<file path="config.mk">
export PLATFORM = ihp-sg13g2
export DESIGN_NAME = lb_mailbox_tx
export DESIGN_NICKNAME = d
export VERILOG_FILES = /design/src/rtl/lb_mailbox_tx.sv
export SDC_FILE = /design/constraint.sdc
export NUM_CORES = 1
export LEC_CHECK = 0
export BUFFER_PORTS_ARGS = -buffer_cell sg13g2_buf_2
export CAP_MARGIN = 15
export CORE_UTILIZATION = 35
export DETAILED_ROUTE_END_ITERATION = 8
export PLACE_DENSITY = 0.52
export SLEW_MARGIN = 20
export SYNTH_ARGS = -nofsm -noshare
export SYNTH_HDL_FRONTEND = slang
export SYNTH_SLANG_ARGS = --single-unit
</file>
<file path="constraint.sdc">
create_clock -name lb_clk -period 2.39 [get_ports lb_clk]
set_clock_uncertainty 0.2 [all_clocks]
set_input_delay 0.3585 -clock lb_clk [delete_from_list [all_inputs] [get_ports lb_clk]]
set_output_delay 0.3585 -clock lb_clk [all_outputs]
set_load 0.01 [all_outputs]
</file>
<file path="src/rtl/lb_mailbox_tx.sv">
// lb_mailbox_tx
// Device-side LB slave. The CPU writes words over the LB into an outbound
// FIFO, and a local consumer drains that FIFO through a valid/ready stream.
// The STATUS, CTRL and SCRATCH registers can be read back over the LB.
//
// Ports:
//   lb_clk          - the only clock
//   rst_n           - synchronous, active-low reset
//   bus_addr        - LB byte offset; [3:2] selects TXDATA/STATUS/CTRL/SCRATCH
//   bus_wdata       - LB write data, lane-aligned to the addressed bytes
//   bus_write_width - 00 byte, 01 half, 1x word
//   wsel            - one-cycle write strobe for this slave
//   rdata           - combinational read data for the current bus_addr
//   out_valid       - FIFO head valid (gated by CTRL.EN)
//   out_data        - FIFO head word (registered)
//   out_ready       - consumer accepts the head word
//   irq             - level interrupt; constant 0 unless enabled
//
// Optional feature: define LB_MAILBOX_TX_IRQ_EN to enable the registered
// threshold interrupt (EN && level <= THRESH), mirrored on STATUS[11].

module lb_mailbox_tx #(
    parameter int DEPTH        = 4,
    parameter int OFFSET_WIDTH = 4
) (
    input  logic                    lb_clk,
    input  logic                    rst_n,
    input  logic [OFFSET_WIDTH-1:0] bus_addr,
    input  logic [31:0]             bus_wdata,
    input  logic [1:0]              bus_write_width,
    input  logic                    wsel,
    output logic [31:0]             rdata,
    output logic                    out_valid,
    output logic [31:0]             out_data,
    input  logic                    out_ready,
    output logic                    irq
);

    localparam int IDX_W = $clog2(DEPTH);
    localparam int PTR_W = IDX_W + 1;

    logic [PTR_W-1:0] wr_ptr_q, wr_ptr_d;
    logic [PTR_W-1:0] rd_ptr_q, rd_ptr_d;
    logic [31:0]      mem_q [DEPTH];
    logic [31:0]      out_data_q, out_data_d;
    logic [31:0]      scratch_q, scratch_d;
    logic             en_q, en_d;
    logic [3:0]       thresh_q, thresh_d;
    logic             ovf_q, ovf_d;

    logic [1:0]       reg_sel;
    logic [3:0]       lane_en;
    logic [31:0]      bit_mask;
    logic [31:0]      masked_wdata;
    logic             wr_tx, wr_status, wr_ctrl, wr_scratch;
    logic             flush;
    logic [PTR_W-1:0] level;
    logic [4:0]       level5;
    logic             empty, full;
    logic             pop, push_ok;
    logic             irq_bit;

    assign reg_sel = bus_addr[3:2];

    // Byte lanes touched by this write, from width and the low address bits.
    always_comb begin
        lane_en = 4'b0000;
        unique case (bus_write_width)
            2'b00:   lane_en[bus_addr[1:0]] = 1'b1;
            2'b01:   lane_en = bus_addr[1] ? 4'b1100 : 4'b0011;
            default: lane_en = 4'b1111;
        endcase
    end

    assign bit_mask     = {{8{lane_en[3]}}, {8{lane_en[2]}}, {8{lane_en[1]}}, {8{lane_en[0]}}};
    assign masked_wdata = bus_wdata & bit_mask;

    assign wr_tx      = wsel && (reg_sel == 2'd0);
    assign wr_status  = wsel && (reg_sel == 2'd1);
    assign wr_ctrl    = wsel && (reg_sel == 2'd2);
    assign wr_scratch = wsel && (reg_sel == 2'd3);

    // Every CTRL field lives in byte lane 0, so only writes covering lane 0 matter.
    assign flush = wr_ctrl && lane_en[0] && bus_wdata[1];

    assign level  = wr_ptr_q - rd_ptr_q;
    assign level5 = 5'(level);
    assign empty  = (wr_ptr_q == rd_ptr_q);
    assign full   = (wr_ptr_q[PTR_W-1] != rd_ptr_q[PTR_W-1]) &&
                    (wr_ptr_q[IDX_W-1:0] == rd_ptr_q[IDX_W-1:0]);

    assign out_valid = en_q && !empty;
    assign out_data  = out_data_q;
    assign pop       = out_valid && out_ready;
    // A full FIFO still accepts a push when the head leaves in the same cycle.
    assign push_ok   = wr_tx && (!full || pop);

    // Next-state logic for pointers, registers and the registered head word.
    always_comb begin
        wr_ptr_d   = wr_ptr_q;
        rd_ptr_d   = rd_ptr_q;
        ovf_d      = ovf_q;
        en_d       = en_q;
        thresh_d   = thresh_q;
        scratch_d  = scratch_q;
        out_data_d = out_data_q;

        // Flush beats a simultaneous pop; it can never coincide with a push.
        if (flush) begin
            rd_ptr_d = wr_ptr_q;
        end else if (pop) begin
            rd_ptr_d = rd_ptr_q + PTR_W'(1);
        end

        if (push_ok) begin
            wr_ptr_d = wr_ptr_q + PTR_W'(1);
        end

        if (wr_tx && full && !pop) begin
            ovf_d = 1'b1;
        end else if (wr_status && bus_wdata[10]) begin
            ovf_d = 1'b0;
        end

        if (wr_ctrl && lane_en[0]) begin
            en_d     = bus_wdata[0];
            thresh_d = bus_wdata[7:4];
        end

        if (wr_scratch) begin
            scratch_d = (scratch_q & ~bit_mask) | masked_wdata;
        end

        // The next head may be the word being written right now (push into an
        // empty FIFO, or push+pop at level 1); memory is not updated yet then.
        if (wr_ptr_d == rd_ptr_d) begin
            out_data_d = '0;
        end else if (push_ok && (rd_ptr_d[IDX_W-1:0] == wr_ptr_q[IDX_W-1:0])) begin
            out_data_d = masked_wdata;
        end else begin
            out_data_d = mem_q[rd_ptr_d[IDX_W-1:0]];
        end
    end

    always_ff @(posedge lb_clk) begin
        if (!rst_n) begin
            wr_ptr_q   <= '0;
            rd_ptr_q   <= '0;
            ovf_q      <= 1'b0;
            en_q       <= 1'b0;
            thresh_q   <= '0;
            scratch_q  <= '0;
            out_data_q <= '0;
        end else begin
            wr_ptr_q   <= wr_ptr_d;
            rd_ptr_q   <= rd_ptr_d;
            ovf_q      <= ovf_d;
            en_q       <= en_d;
            thresh_q   <= thresh_d;
            scratch_q  <= scratch_d;
            out_data_q <= out_data_d;
        end
    end

    // Storage needs no reset: the pointers alone decide which entries are live.
    always_ff @(posedge lb_clk) begin
        if (push_ok) begin
            mem_q[wr_ptr_q[IDX_W-1:0]] <= masked_wdata;
        end
    end

`ifdef LB_MAILBOX_TX_IRQ_EN
    logic irq_q, irq_d;

    assign irq_d = en_q && (level5 <= {1'b0, thresh_q});

    always_ff @(posedge lb_clk) begin
        if (!rst_n) begin
            irq_q <= 1'b0;
        end else begin
            irq_q <= irq_d;
        end
    end

    assign irq     = irq_q;
    assign irq_bit = irq_q;
`else
    assign irq     = 1'b0;
    assign irq_bit = 1'b0;
`endif

    // Reads have no side effects; TXDATA shows the head word even while EN=0.
    always_comb begin
        rdata = '0;
        unique case (reg_sel)
            2'd0:    rdata = empty ? 32'd0 : out_data_q;
            2'd1:    rdata = {20'd0, irq_bit, ovf_q, full, empty, 3'd0, level5};
            2'd2:    rdata = {24'd0, thresh_q, 3'd0, en_q};
            default: rdata = scratch_q;
        endcase
    end

endmodule

</file>
==> impl_results.md, run 1 <==
- Yosys warnings: 1
- R2R depth: 9
- GR Util All Layers: 7.06%
- Largest net degree at the start of global routing: 9
- Worst-Skew Late Latency: 0.30 ns
- Worst hold start: bus_wdata[31]
- Yosys cell types: 34
- Ys flop type: dfrbpq_1
- Non-Filler Instances: 1465
- Area leader, netlist: dfrbpq_1
- Die Area: 70400 sq um
- Simple-Gate Fraction of Synth Area: 18.4%
- PwrDens: 375 nW/um^2
- Max-fanout violation count: 0
- Crit path cell chain: xor2_1, nor2_2, a221oi_1, xor2_1, a221oi_1, a22oi_1, buf_2, buf_2, nor3_2
- # clock sinks: 204
- Arr. time, crit path: 2.18 ns
- DRT Pass-1 Iters: 6
- Layout Nets: 1506
- ANT cells: 0
- Worst min-delay path class: in2reg
- Slowest cell delay on critical path: 0.31 ns
- H-tree depth: 2
- IR drop worst, VDD: 15.5 mV
- Final slew viol count: 0
- Hold depth: 3
- Post-CTS resize count: 0
- RR Startpoint: wr_ptr_q[2]
- Multi-input logic area: 7300 sq um
- Final period util: 92.4%
- Placer Congestion: 0.512
- Worst Setup End Kind: register
- Total CTS buffers: 31
- Final Util: 43.3%
- Dpl ws: 0.0874 ns
- Worst path slowest cell: xor2_1
- Compound-cell area share of the yosys netlist: 13.2%
- Post-route setup slack: 0.181 ns
- Startpoint type of the worst setup path: register
- Global-route wire length before repair: 57.8 mm
- Buffers on Ports: 106
- Worst path required time: 2.36 ns
- DRC violations left: 0
- DPL Wire Length: 29.4 mm
- Placed cells: 1419
- Largest family of logic cells by synthesized area: simple AND/OR/NAND/NOR gates
- Synth top cells by count: nand2_1, dfrbpq_1, o21ai_1
- Tmin final: 2.21 ns
- Worst R2R Setup Slack: 0.18 ns
- Iteration-0 DRC Markers: 309
- Synthesis-to-finish area growth: 21.7%
- Synth Register Bits: 204
- WL final: 37.8 mm
- Rel. slew slack: 84.2%
- TritonCTS clock tree: built
- Crit Path Max Fanout: 8
- Post-Syn Area: 18600 sq um
- Synth area leaders: dfrbpq_1, nand2_1, o21ai_1, mux2_1, nor3_2
- Leak Pwr: 1950 nW
- Reg clk slew, reported paths: 0.03 ns
- Final hold violations: 0
- Tap Count: 0
- Die H: 265 microns
- Storage element area: 9990 sq um
- Die X: 265 microns
- Crit Reg-Reg Endpoint: out_data[17]
- Clock buffer depth: 3
- Vias per cell: 5.45
- Vias in the first global route: 8343
- Antenna violations before repair: 0
- Fraction of synthesized area in multiplexers: 6.55%
- Sequential area share after synthesis: 53.8%
- Syn Inst Count: 1075
- Synth top area share: 53.8%
- I/O pin count: 108
- Least-Margin Pin Slew: 0.395 ns
- Endpoints failing setup: 0
- Achievable clock frequency: 0.453 GHz
- Core Box Area: 52100 sq um
- Initial Utilization: 35.6%
- Wire per inst: 25.8 microns
- Xor/xnor share of the synthesized area: 1.09%
- CP Class: reg2reg
- Status: complete, no violations
- Vias: 7982
- Fill cells: 3204
- Root Buffer: buf_8
- Grt ovf: 0
- Total of max-cap violations: 0
- Syn Area/Cell: 17.3 sq um
- Share of layout cells above drive strength 1: 14.0%
- Hold Path End: scratch_q[31]
- # rows: 60
- Most common cell in the netlist: nand2_1
- PnR Total Power: 8.48 mW
- Antenna Nets Post-Route: 0
## flip-flops by register name, indices dropped and copies added (netlist names)
register,cells
thresh_q,4
mem_q,128
wr_ptr_q,3
en_q,1
ovf_q,1
rd_ptr_q,3
out_data,32
scratch_q,32
## area by class of cell
type,count,area share [%]
Inverter,36,0.867
Multi-Input combinational cell,743,32.3
Clock inverter,1,0.0482
Tie cell,205,6.59
Clock buffer,33,6.14
Sequential cell,204,44.2
Timing Repair Buffer,243,9.80
## cell families after synthesis
family	after synthesis
flops	204
xor+xnor	14
other cells	2
buf+inv	126
compound gates	259
mux	67
simple gates	403
## power by group
part	total [mW]	internal, mW	switching, mW
Combinational	0.578	0.233	0.345
Sequential	5.04	4.95	0.0823
Clock	2.87	1.85	1.02
## cell usage in the layout, fill, tap and decap left out, drive strengths merged
cell type    count
o21ai          174
or2              1
a221oi           4
tielo            1
nor2b           12
nor4             2
nor3            38
a21oi           40
nand2b          32
a21o             5
a22oi           36
dlygate4sd3      3
dfrbpq         204
inv             37
nand4            2
nand3b           4
tiehi          204
xor2             6
and4             1
buf            273
xnor2            8
mux2            67
and3             3
nor2            54
nand3            8
or3              1
and2            13
nand2          232
## through the flow
step	hold WS, ns	instance area, sq um	setup TNS, ns
2_1_floorplan	0.0623	20000	0
3_3_place_gp	0.0704	21100	0
3_5_place_dp	0.0753	21100	0
4_1_cts	0.00113	22500	0
5_1_grt	0.00289	22600	-0.0150
6_report	0.0346	22600	0
## timing repair
action,4_1_cts,5_1_grt
setup buffers,0,9
endpoints found under the hold margin,0,3
hold buffers,0,3
setup endpoints to repair,0,40
## worst max-delay path by stage
stage	slack, ns	cells after the start	startpoint	endpoint
2_1_floorplan	0.55	11	bus_write_width[0]	out_data[0]
3_3_place_gp	0.07	10	bus_addr[2]	out_data[17]
3_5_place_dp	0.09	10	bus_addr[2]	out_data[17]
4_1_cts	0.02	8	wr_ptr_q[2]	rdata[20]
5_1_grt	-0.009	9	rd_ptr_q[1]	rdata[14]
6_report	0.18	9	wr_ptr_q[2]	out_data[17]
## critical path, delay by kind of cell, from the launching register on
kind / cells / cell delay, ns
flip-flops: 1 / 0.24
XOR/XNOR: 2 / 0.43
AO/OA/AOI/OAI: 3 / 0.55
AND/OR/NAND/NOR: 2 / 0.28
buffers and inverters: 2 / 0.37
## layer usage
layer | wire length [microns] | global-route usage [%] | vias to the layer above | part of all wire [%]
Metal1 | - | - | 4338 | -
Metal2 | 18900 | 15.8 | 3563 | 50
Metal3 | 18400 | 12.6 | 79 | 49
Metal4 | 470 | 0.0489 | 2 | 1.2
Metal5 | 7 | 0 | - | 0.019
Note: power is estimated with default switching activity, not from simulation.
==> inputs of run 2 (changes only) <==
Settings changed: RECOVER_POWER set to 50.
==> run 2 against run 1 <==
Critical path depth did not move. Total power barely moved. Utilization fell by 0.18 points. Sequential power barely moved. Critical path type is now reg2out. Register-to-register slack barely moved. Hold slack improved by 0.00099 ns. Non-clock buffer count did not move. Clock-buffer cell count did not move.
==> impl_results.md, run 2 (synthesis gave the netlist of run 1 again) <==
- Status: complete, no violations
- Crit Reg-Reg Endpoint: out_data[17]
- WL final: 37.8 mm (about the same)
- Initial Utilization: 35.6% (unchanged)
- Setup TNS: 0 ns (unchanged)
- Vias: 7958 (-0.30%)
- Wire per inst: 25.8 microns (about the same)
- Rel. slew slack: 84.4% (+0.20 points)
- Placed cells: 1419 (unchanged)
- Total CTS buffers: 31 (unchanged)
- Tmin final: 2.21 ns (-0.00295 ns)
- H-tree depth: 2 (unchanged)
- RR Startpoint: wr_ptr_q[2]
- Post-CTS resize count: 0 (unchanged)
- Crit Path Max Fanout: 8 (unchanged)
- DPL Wire Length: 29.4 mm (unchanged)
- Worst-Skew Late Latency: 0.30 ns (about the same)
- DRT Pass-1 Iters: 4 (-2)
- Total of max-cap violations: 0 (unchanged)
- ANT cells: 0 (unchanged)
- # rows: 60 (unchanged)
- Int Pwr: 7.03 mW (about the same)
- Tap Count: 0 (unchanged)
- Final period util: 92.3% (-0.12 points)
- Die X: 265 microns (unchanged)
- Max-fanout violation count: 0 (unchanged)
- Die H: 265 microns (unchanged)
- Most common cell after layout, fill and taps aside: nand2_1
- DRT Metal2 WL: 19.1 mm (+1.2%)
- Clk pwr share: 33.8% (about the same)
- Worst hold start: bus_wdata[17]
- Iteration-0 DRC Markers: 331 (+7.1%)
- Achievable clock frequency: 0.453 GHz (+0.13%)
- Switching share of power: 17.0% (about the same)
- PwrDens: 377 nW/um^2 (+0.33%)
- Hold depth: 3 (unchanged)
- Root Buffer: buf_8
- Hold Path End: scratch_q[17]
- Vias per cell: 5.43 (-0.30%)
- Worst Setup End Kind: output port
- Antenna Nets Post-Route: 0 (unchanged)
- Reg clk slew, reported paths: 0.03 ns (about the same)
- Worst R2R Setup Slack: 0.19 ns (about the same)
- Vias in the first global route: 8343 (unchanged)
- # clock sinks: 204 (unchanged)
- Most frequent cells in the layout: nand2_1, dfrbpq_1, tiehi, o21ai_1, buf_1
- Final instance area: 22500 sq um (-0.41%)
- CP top delay family: buffers and inverters
- GR Util All Layers: 7.06% (unchanged)
- Buf/Inv on CP: 5 (+3)
- DR WL Metal4: 279 microns (-41%)
- Leak Pwr: 1950 nW (about the same)
- Slowest cell delay on critical path: 0.24 ns (-0.07 ns)
- Most frequent CP cell: buf_2
- Final slew viol count: 0 (unchanged)
- Antenna violations before repair: 0 (unchanged)
- Non-Filler Instances: 1465 (unchanged)
- DRC violations left: 0 (unchanged)
- Synthesis-to-finish area growth: 21.2%
- Combinational cell fraction of total power: 6.8% (about the same)
- Grt ovf: 0 (unchanged)
- Worst path slowest cell: dfrbpq_1
- Share of layout cells above drive strength 1: 11.1% (-2.9 points)
- Global-route wire length before repair: 57.8 mm (unchanged)
- Buffers on Ports: 106 (unchanged)
- Switch Pwr: 1.44 mW (-0.13%)
- Crit path cell chain: xnor2_1, nand3b_1, buf_1, and2_1, buf_8, buf_2, a22oi_1, inv_1, buf_2
- Startpoint type of the worst setup path: register
- CP Class: reg2out
- Metal3 routed WL: 18.4 mm (about the same)
- Core Box Area: 52100 sq um (unchanged)
- Post-DP Area: 21100 sq um (unchanged)
- Fill cells: 3226 (+0.69%)
- Clock buffer depth: 3 (unchanged)
- Final hold violations: 0 (unchanged)
- IR drop worst, VDD: 15.5 mV (about the same)
- Placer Congestion: 0.512 (unchanged)
- Max FFs per register: 128 (unchanged)
- Worst path required time: 1.83 ns (-0.53 ns)
- Endpoints failing setup: 0 (unchanged)
- TritonCTS clock tree: built
- Die Area: 70400 sq um (unchanged)
- Share of power burned in registers: 59.4% (about the same)
- Arr. time, crit path: 1.65 ns (-0.53 ns)
- Layout Nets: 1506 (unchanged)
- Largest net degree at the start of global routing: 9 (unchanged)
- I/O pin count: 108 (unchanged)
- Least-Margin Pin Slew: 0.390 ns (-0.00489 ns)
- R2R depth: 10 (+1)
- Worst min-delay path class: in2reg
-- run 2: metal layers --
metal / GRT usage (%) / vias up / share of wire, %
Metal5: 0 / - / 0.019
Metal4: 0.0489 / 2 / 0.74
Metal3: 12.6 / 59 / 49
Metal2: 15.8 / 3559 / 51
Metal1: - / 4338 / -
-- run 2: area by class of cell --
cell class | instances | area, sq um | share of cell area (%)
Sequential cell | 204 | 9990 | 44.4
Multi-Input combinational cell | 743 | 7290 | 32.4
Timing Repair Buffer | 243 | 2130 | 9.46
Tie cell | 205 | 1490 | 6.61
Clock buffer | 33 | 1390 | 6.17
Inverter | 36 | 196 | 0.871
Clock inverter | 1 | 10.9 | 0.0484
-- run 2: worst register-to-register path, delay by kind of cell (launching register included) --
family	cells	stage delay (ns)
xor+xnor	2	0.32
buf+inv	3	0.50
compound gates	3	0.54
flops	1	0.24
simple gates	2	0.27
-- run 2: repair_timing --
action                                 4_1_cts  5_1_grt
setup buffers                                0        9
endpoints found under the hold margin        0        3
hold buffers                                 0        3
setup endpoints to repair                    0       40
-- run 2: how the worst max path moves through the flow --
stage / slack (ns) / startpoint / to / depth (start not counted)
3_5_place_dp: 0.09 / bus_addr[2] / out_data[17] / 10
5_1_grt: -0.009 / rd_ptr_q[1] / rdata[14] / 9
6_report: 0.18 / wr_ptr_q[2] / rdata[20] / 9
4_1_cts: 0.02 / wr_ptr_q[2] / rdata[20] / 8
3_3_place_gp: 0.07 / bus_addr[2] / out_data[17] / 10
2_1_floorplan: 0.55 / bus_write_width[0] / out_data[0] / 11
-- run 2: power by group through the flow --
| stage | Sequential [mW] | Clock, mW | Combinational, mW |
|---|---|---|---|
| 3_5_place_dp | 5.08 | 0 | 0.574 |
| 6_report | 5.04 | 2.87 | 0.573 |
| 5_1_grt | 5.05 | 3.04 | 0.652 |
| 3_3_place_gp | 5.08 | 0 | 0.565 |
| 2_1_floorplan | 5.05 | 0 | 0.416 |
| 4_1_cts | 5.04 | 2.91 | 0.575 |
-- run 2: per-stage QoR --
stage / total power [mW] / hold slack (ns) / worst slack [ns] / utilization, %
finish: 8.48 / 0.0356 / 0.184 / 43.1
floorplan: 5.46 / 0.0623 / 0.554 / -
global route: 8.75 / 0.00289 / -0.00945 / 43.1
CTS: 8.53 / 0.00113 / 0.0173 / 43.1
detailed placement: 5.65 / 0.0753 / 0.0874 / 40.4
global placement: 5.64 / 0.0704 / 0.0658 / 40.4
==> inputs of run 3 (changes only) <==
Settings changed: MAX_ROUTING_LAYER set to Metal4, SKIP_LAST_GASP set to 1.
==> run 3 against run 2 <==
Combinational power barely moved. Clock-buffer cell count did not move. Flip-flop and latch count did not move. Sequential power barely moved. Worst setup slack got worse by 0.034 ns. Highest routed layer is now Metal4.
==> impl_results.md, run 3 (synthesis gave the netlist of run 1 again) <==
- Max-fanout violation count: 0 (unchanged)
- Synthesis-to-finish area growth: 21.3%
- GR Util All Layers: 9.74% (+2.7 points)
- DR WL Metal4: 346 microns (+24%)
- Tap Count: 0 (unchanged)
- Share of power burned in registers: 59.4% (about the same)
- Final slew viol count: 0 (unchanged)
- Die H: 265 microns (unchanged)
- Arr. time, crit path: 2.21 ns (+0.56 ns)
- Final hold violations: 0 (unchanged)
- Status: complete, no violations
- Worst path required time: 2.36 ns (+0.53 ns)
- Int Pwr: 7.03 mW (about the same)
- Clock buffer depth: 3 (unchanged)
- Tmin final: 2.24 ns (+0.0336 ns)
- Endpoints failing setup: 0 (unchanged)
- PwrDens: 377 nW/um^2 (about the same)
- # rows: 60 (unchanged)
- Combinational cell fraction of total power: 6.8% (about the same)
- Worst-Skew Late Latency: 0.30 ns (about the same)
- Reg clk slew, reported paths: 0.03 ns (about the same)
- Post-DP Area: 21100 sq um (unchanged)
- Leak Pwr: 1950 nW (about the same)
- Final instance area: 22500 sq um (+0.10%)
- Vias: 7940 (-0.23%)
- I/O pin count: 108 (unchanged)
- Antenna violations before repair: 0 (unchanged)
- Worst Setup End Kind: register
- Setup TNS: 0 ns (unchanged)
- Post-route setup slack: 0.151 ns (-0.0336 ns)
- Most common cell after layout, fill and taps aside: nand2_1
- Fill cells: 3221 (-0.15%)
- TritonCTS clock tree: built
- Crit path cell chain: xor2_1, nor2_2, a221oi_1, xor2_1, a221oi_1, a22oi_1, buf_2, buf_2, nor3_2
- Dpl ws: 0.0874 ns (unchanged)
- Layout Nets: 1505 (-0.066%)
- Buffers on Ports: 106 (unchanged)
- Die X: 265 microns (unchanged)
- Total of max-cap violations: 0 (unchanged)
- IR drop worst, VDD: 15.7 mV (+1.7%)
- Root Buffer: buf_8
- Grt ovf: 0 (unchanged)
- Core Box Area: 52100 sq um (unchanged)
- Die Area: 70400 sq um (unchanged)
- WL final: 37.8 mm (about the same)
- Rel. slew slack: 84.2% (-0.27 points)
- Clk pwr share: 33.9% (about the same)
- Most frequent cells in the layout: nand2_1, dfrbpq_1, tiehi, o21ai_1, buf_1
- Switch Pwr: 1.45 mW (+0.53%)
- Antenna Nets Post-Route: 0 (unchanged)
- Slowest cell delay on critical path: 0.33 ns (+0.09 ns)
- Metal3 routed WL: 18.4 mm (about the same)
- DRT Pass-1 Iters: 4 (unchanged)
- Initial Utilization: 35.6% (unchanged)
- DR top layer: Metal4
- DRC violations left: 0 (unchanged)
- CP Class: reg2reg
- Wire per inst: 25.8 microns (+0.11%)
- Total CTS buffers: 31 (unchanged)
- Achievable clock frequency: 0.447 GHz (-1.5%)
- Global-route wire length before repair: 57.9 mm (+0.14%)
- Iteration-0 DRC Markers: 326 (-1.5%)
- Vias in the first global route: 8415 (+0.86%)
- Least-Margin Pin Slew: 0.397 ns (+0.00687 ns)
- Placer Congestion: 0.635 (+24%)
- Startpoint type of the worst setup path: register
- ANT cells: 0 (unchanged)
- Final period util: 93.7% (+1.4 points)
- Vias per cell: 5.42 (-0.16%)
- Storage element area: 9990 sq um (unchanged)
- DRT Metal2 WL: 19.1 mm (-0.17%)
- Multi-input logic area: 7300 sq um (about the same)
- Crit Path Max Fanout: 8 (unchanged)
- Max FFs per register: 128 (unchanged)
- Post-CTS resize count: 0 (unchanged)
- Switching share of power: 17.1% (+0.075 points)
- Worst min-delay path class: in2reg
- PnR Total Power: 8.48 mW (about the same)
- DPL Wire Length: 29.4 mm (unchanged)
- Largest net degree at the start of global routing: 9 (unchanged)
- # clock sinks: 204 (unchanged)
- Final Util: 43.2% (+0.045 points)
- Worst path slowest cell: xor2_1
- H-tree depth: 2 (unchanged)
- Share of layout cells above drive strength 1: 11.7% (+0.55 points)
==> run 3: cell types whose count changed in the layout (fill, tap and decap cells not counted) <==
cell / delta
buf_1: -8
buf_2: +5
buf_4: +2
nor3_1: -1
nor3_2: +1
==> run 3: cell type report <==
| class | instances | area share (%) |
|---|---|---|
| Multi-Input combinational cell | 743 | 32.4 |
| Clock inverter | 1 | 0.0483 |
| Sequential cell | 204 | 44.4 |
| Tie cell | 205 | 6.61 |
| Inverter | 36 | 0.870 |
| Timing Repair Buffer | 242 | 9.52 |
| Clock buffer | 33 | 6.16 |
==> run 3: path summary, 6_finish.rpt <==
path                               startpoint             to  slack [ns]  depth (start not counted)
worst max-delay path              wr_ptr_q[2]   out_data[17]        0.15                          9
worst min-delay path            bus_wdata[17]  scratch_q[17]        0.04                          3
worst max register to register    wr_ptr_q[2]   out_data[17]        0.15                          9
worst min register to register   mem_q[1][26]   mem_q[1][26]        0.08                          2
==> run 3: critical path: cells and delay by family, from the launching register on <==
kind	cells	cell delay, ns
simple gates	2	0.29
buf+inv	2	0.37
xor+xnor	2	0.45
flops	1	0.24
compound gates	3	0.55
==> run 3: per-stage QoR <==
step,std cells,hold slack (ns)
6_report,1464,0.0352
5_1_grt,1464,0.00246
4_1_cts,1453,0.00113
3_5_place_dp,1419,0.0753
3_3_place_gp,1419,0.0704
2_1_floorplan,1278,0.0623
==> run 3: routing by layer <==
metal / GRT usage, % / vias up
Metal1: - / 4340
Metal2: 15.8 / 3541
Metal3: 12.6 / 59
Metal4: 0.0489 / 0
Metal5: - / -
==> run 3: what timing repair did <==
item	4_1_cts	5_1_grt
hold endpoints to repair	0	3
hold buffers	0	3
setup endpoints to repair	0	40
setup buffers	0	8
==> run 3: power by group through the flow <==
stage / sequential [mW] / combinational, mW / clock (mW)
final: 5.04 / 0.574 / 2.87
after global routing: 5.05 / 0.652 / 3.04
after CTS: 5.04 / 0.575 / 2.91
after detailed placement: 5.08 / 0.574 / 0
after global placement: 5.08 / 0.565 / 0
after floorplan: 5.05 / 0.416 / 0
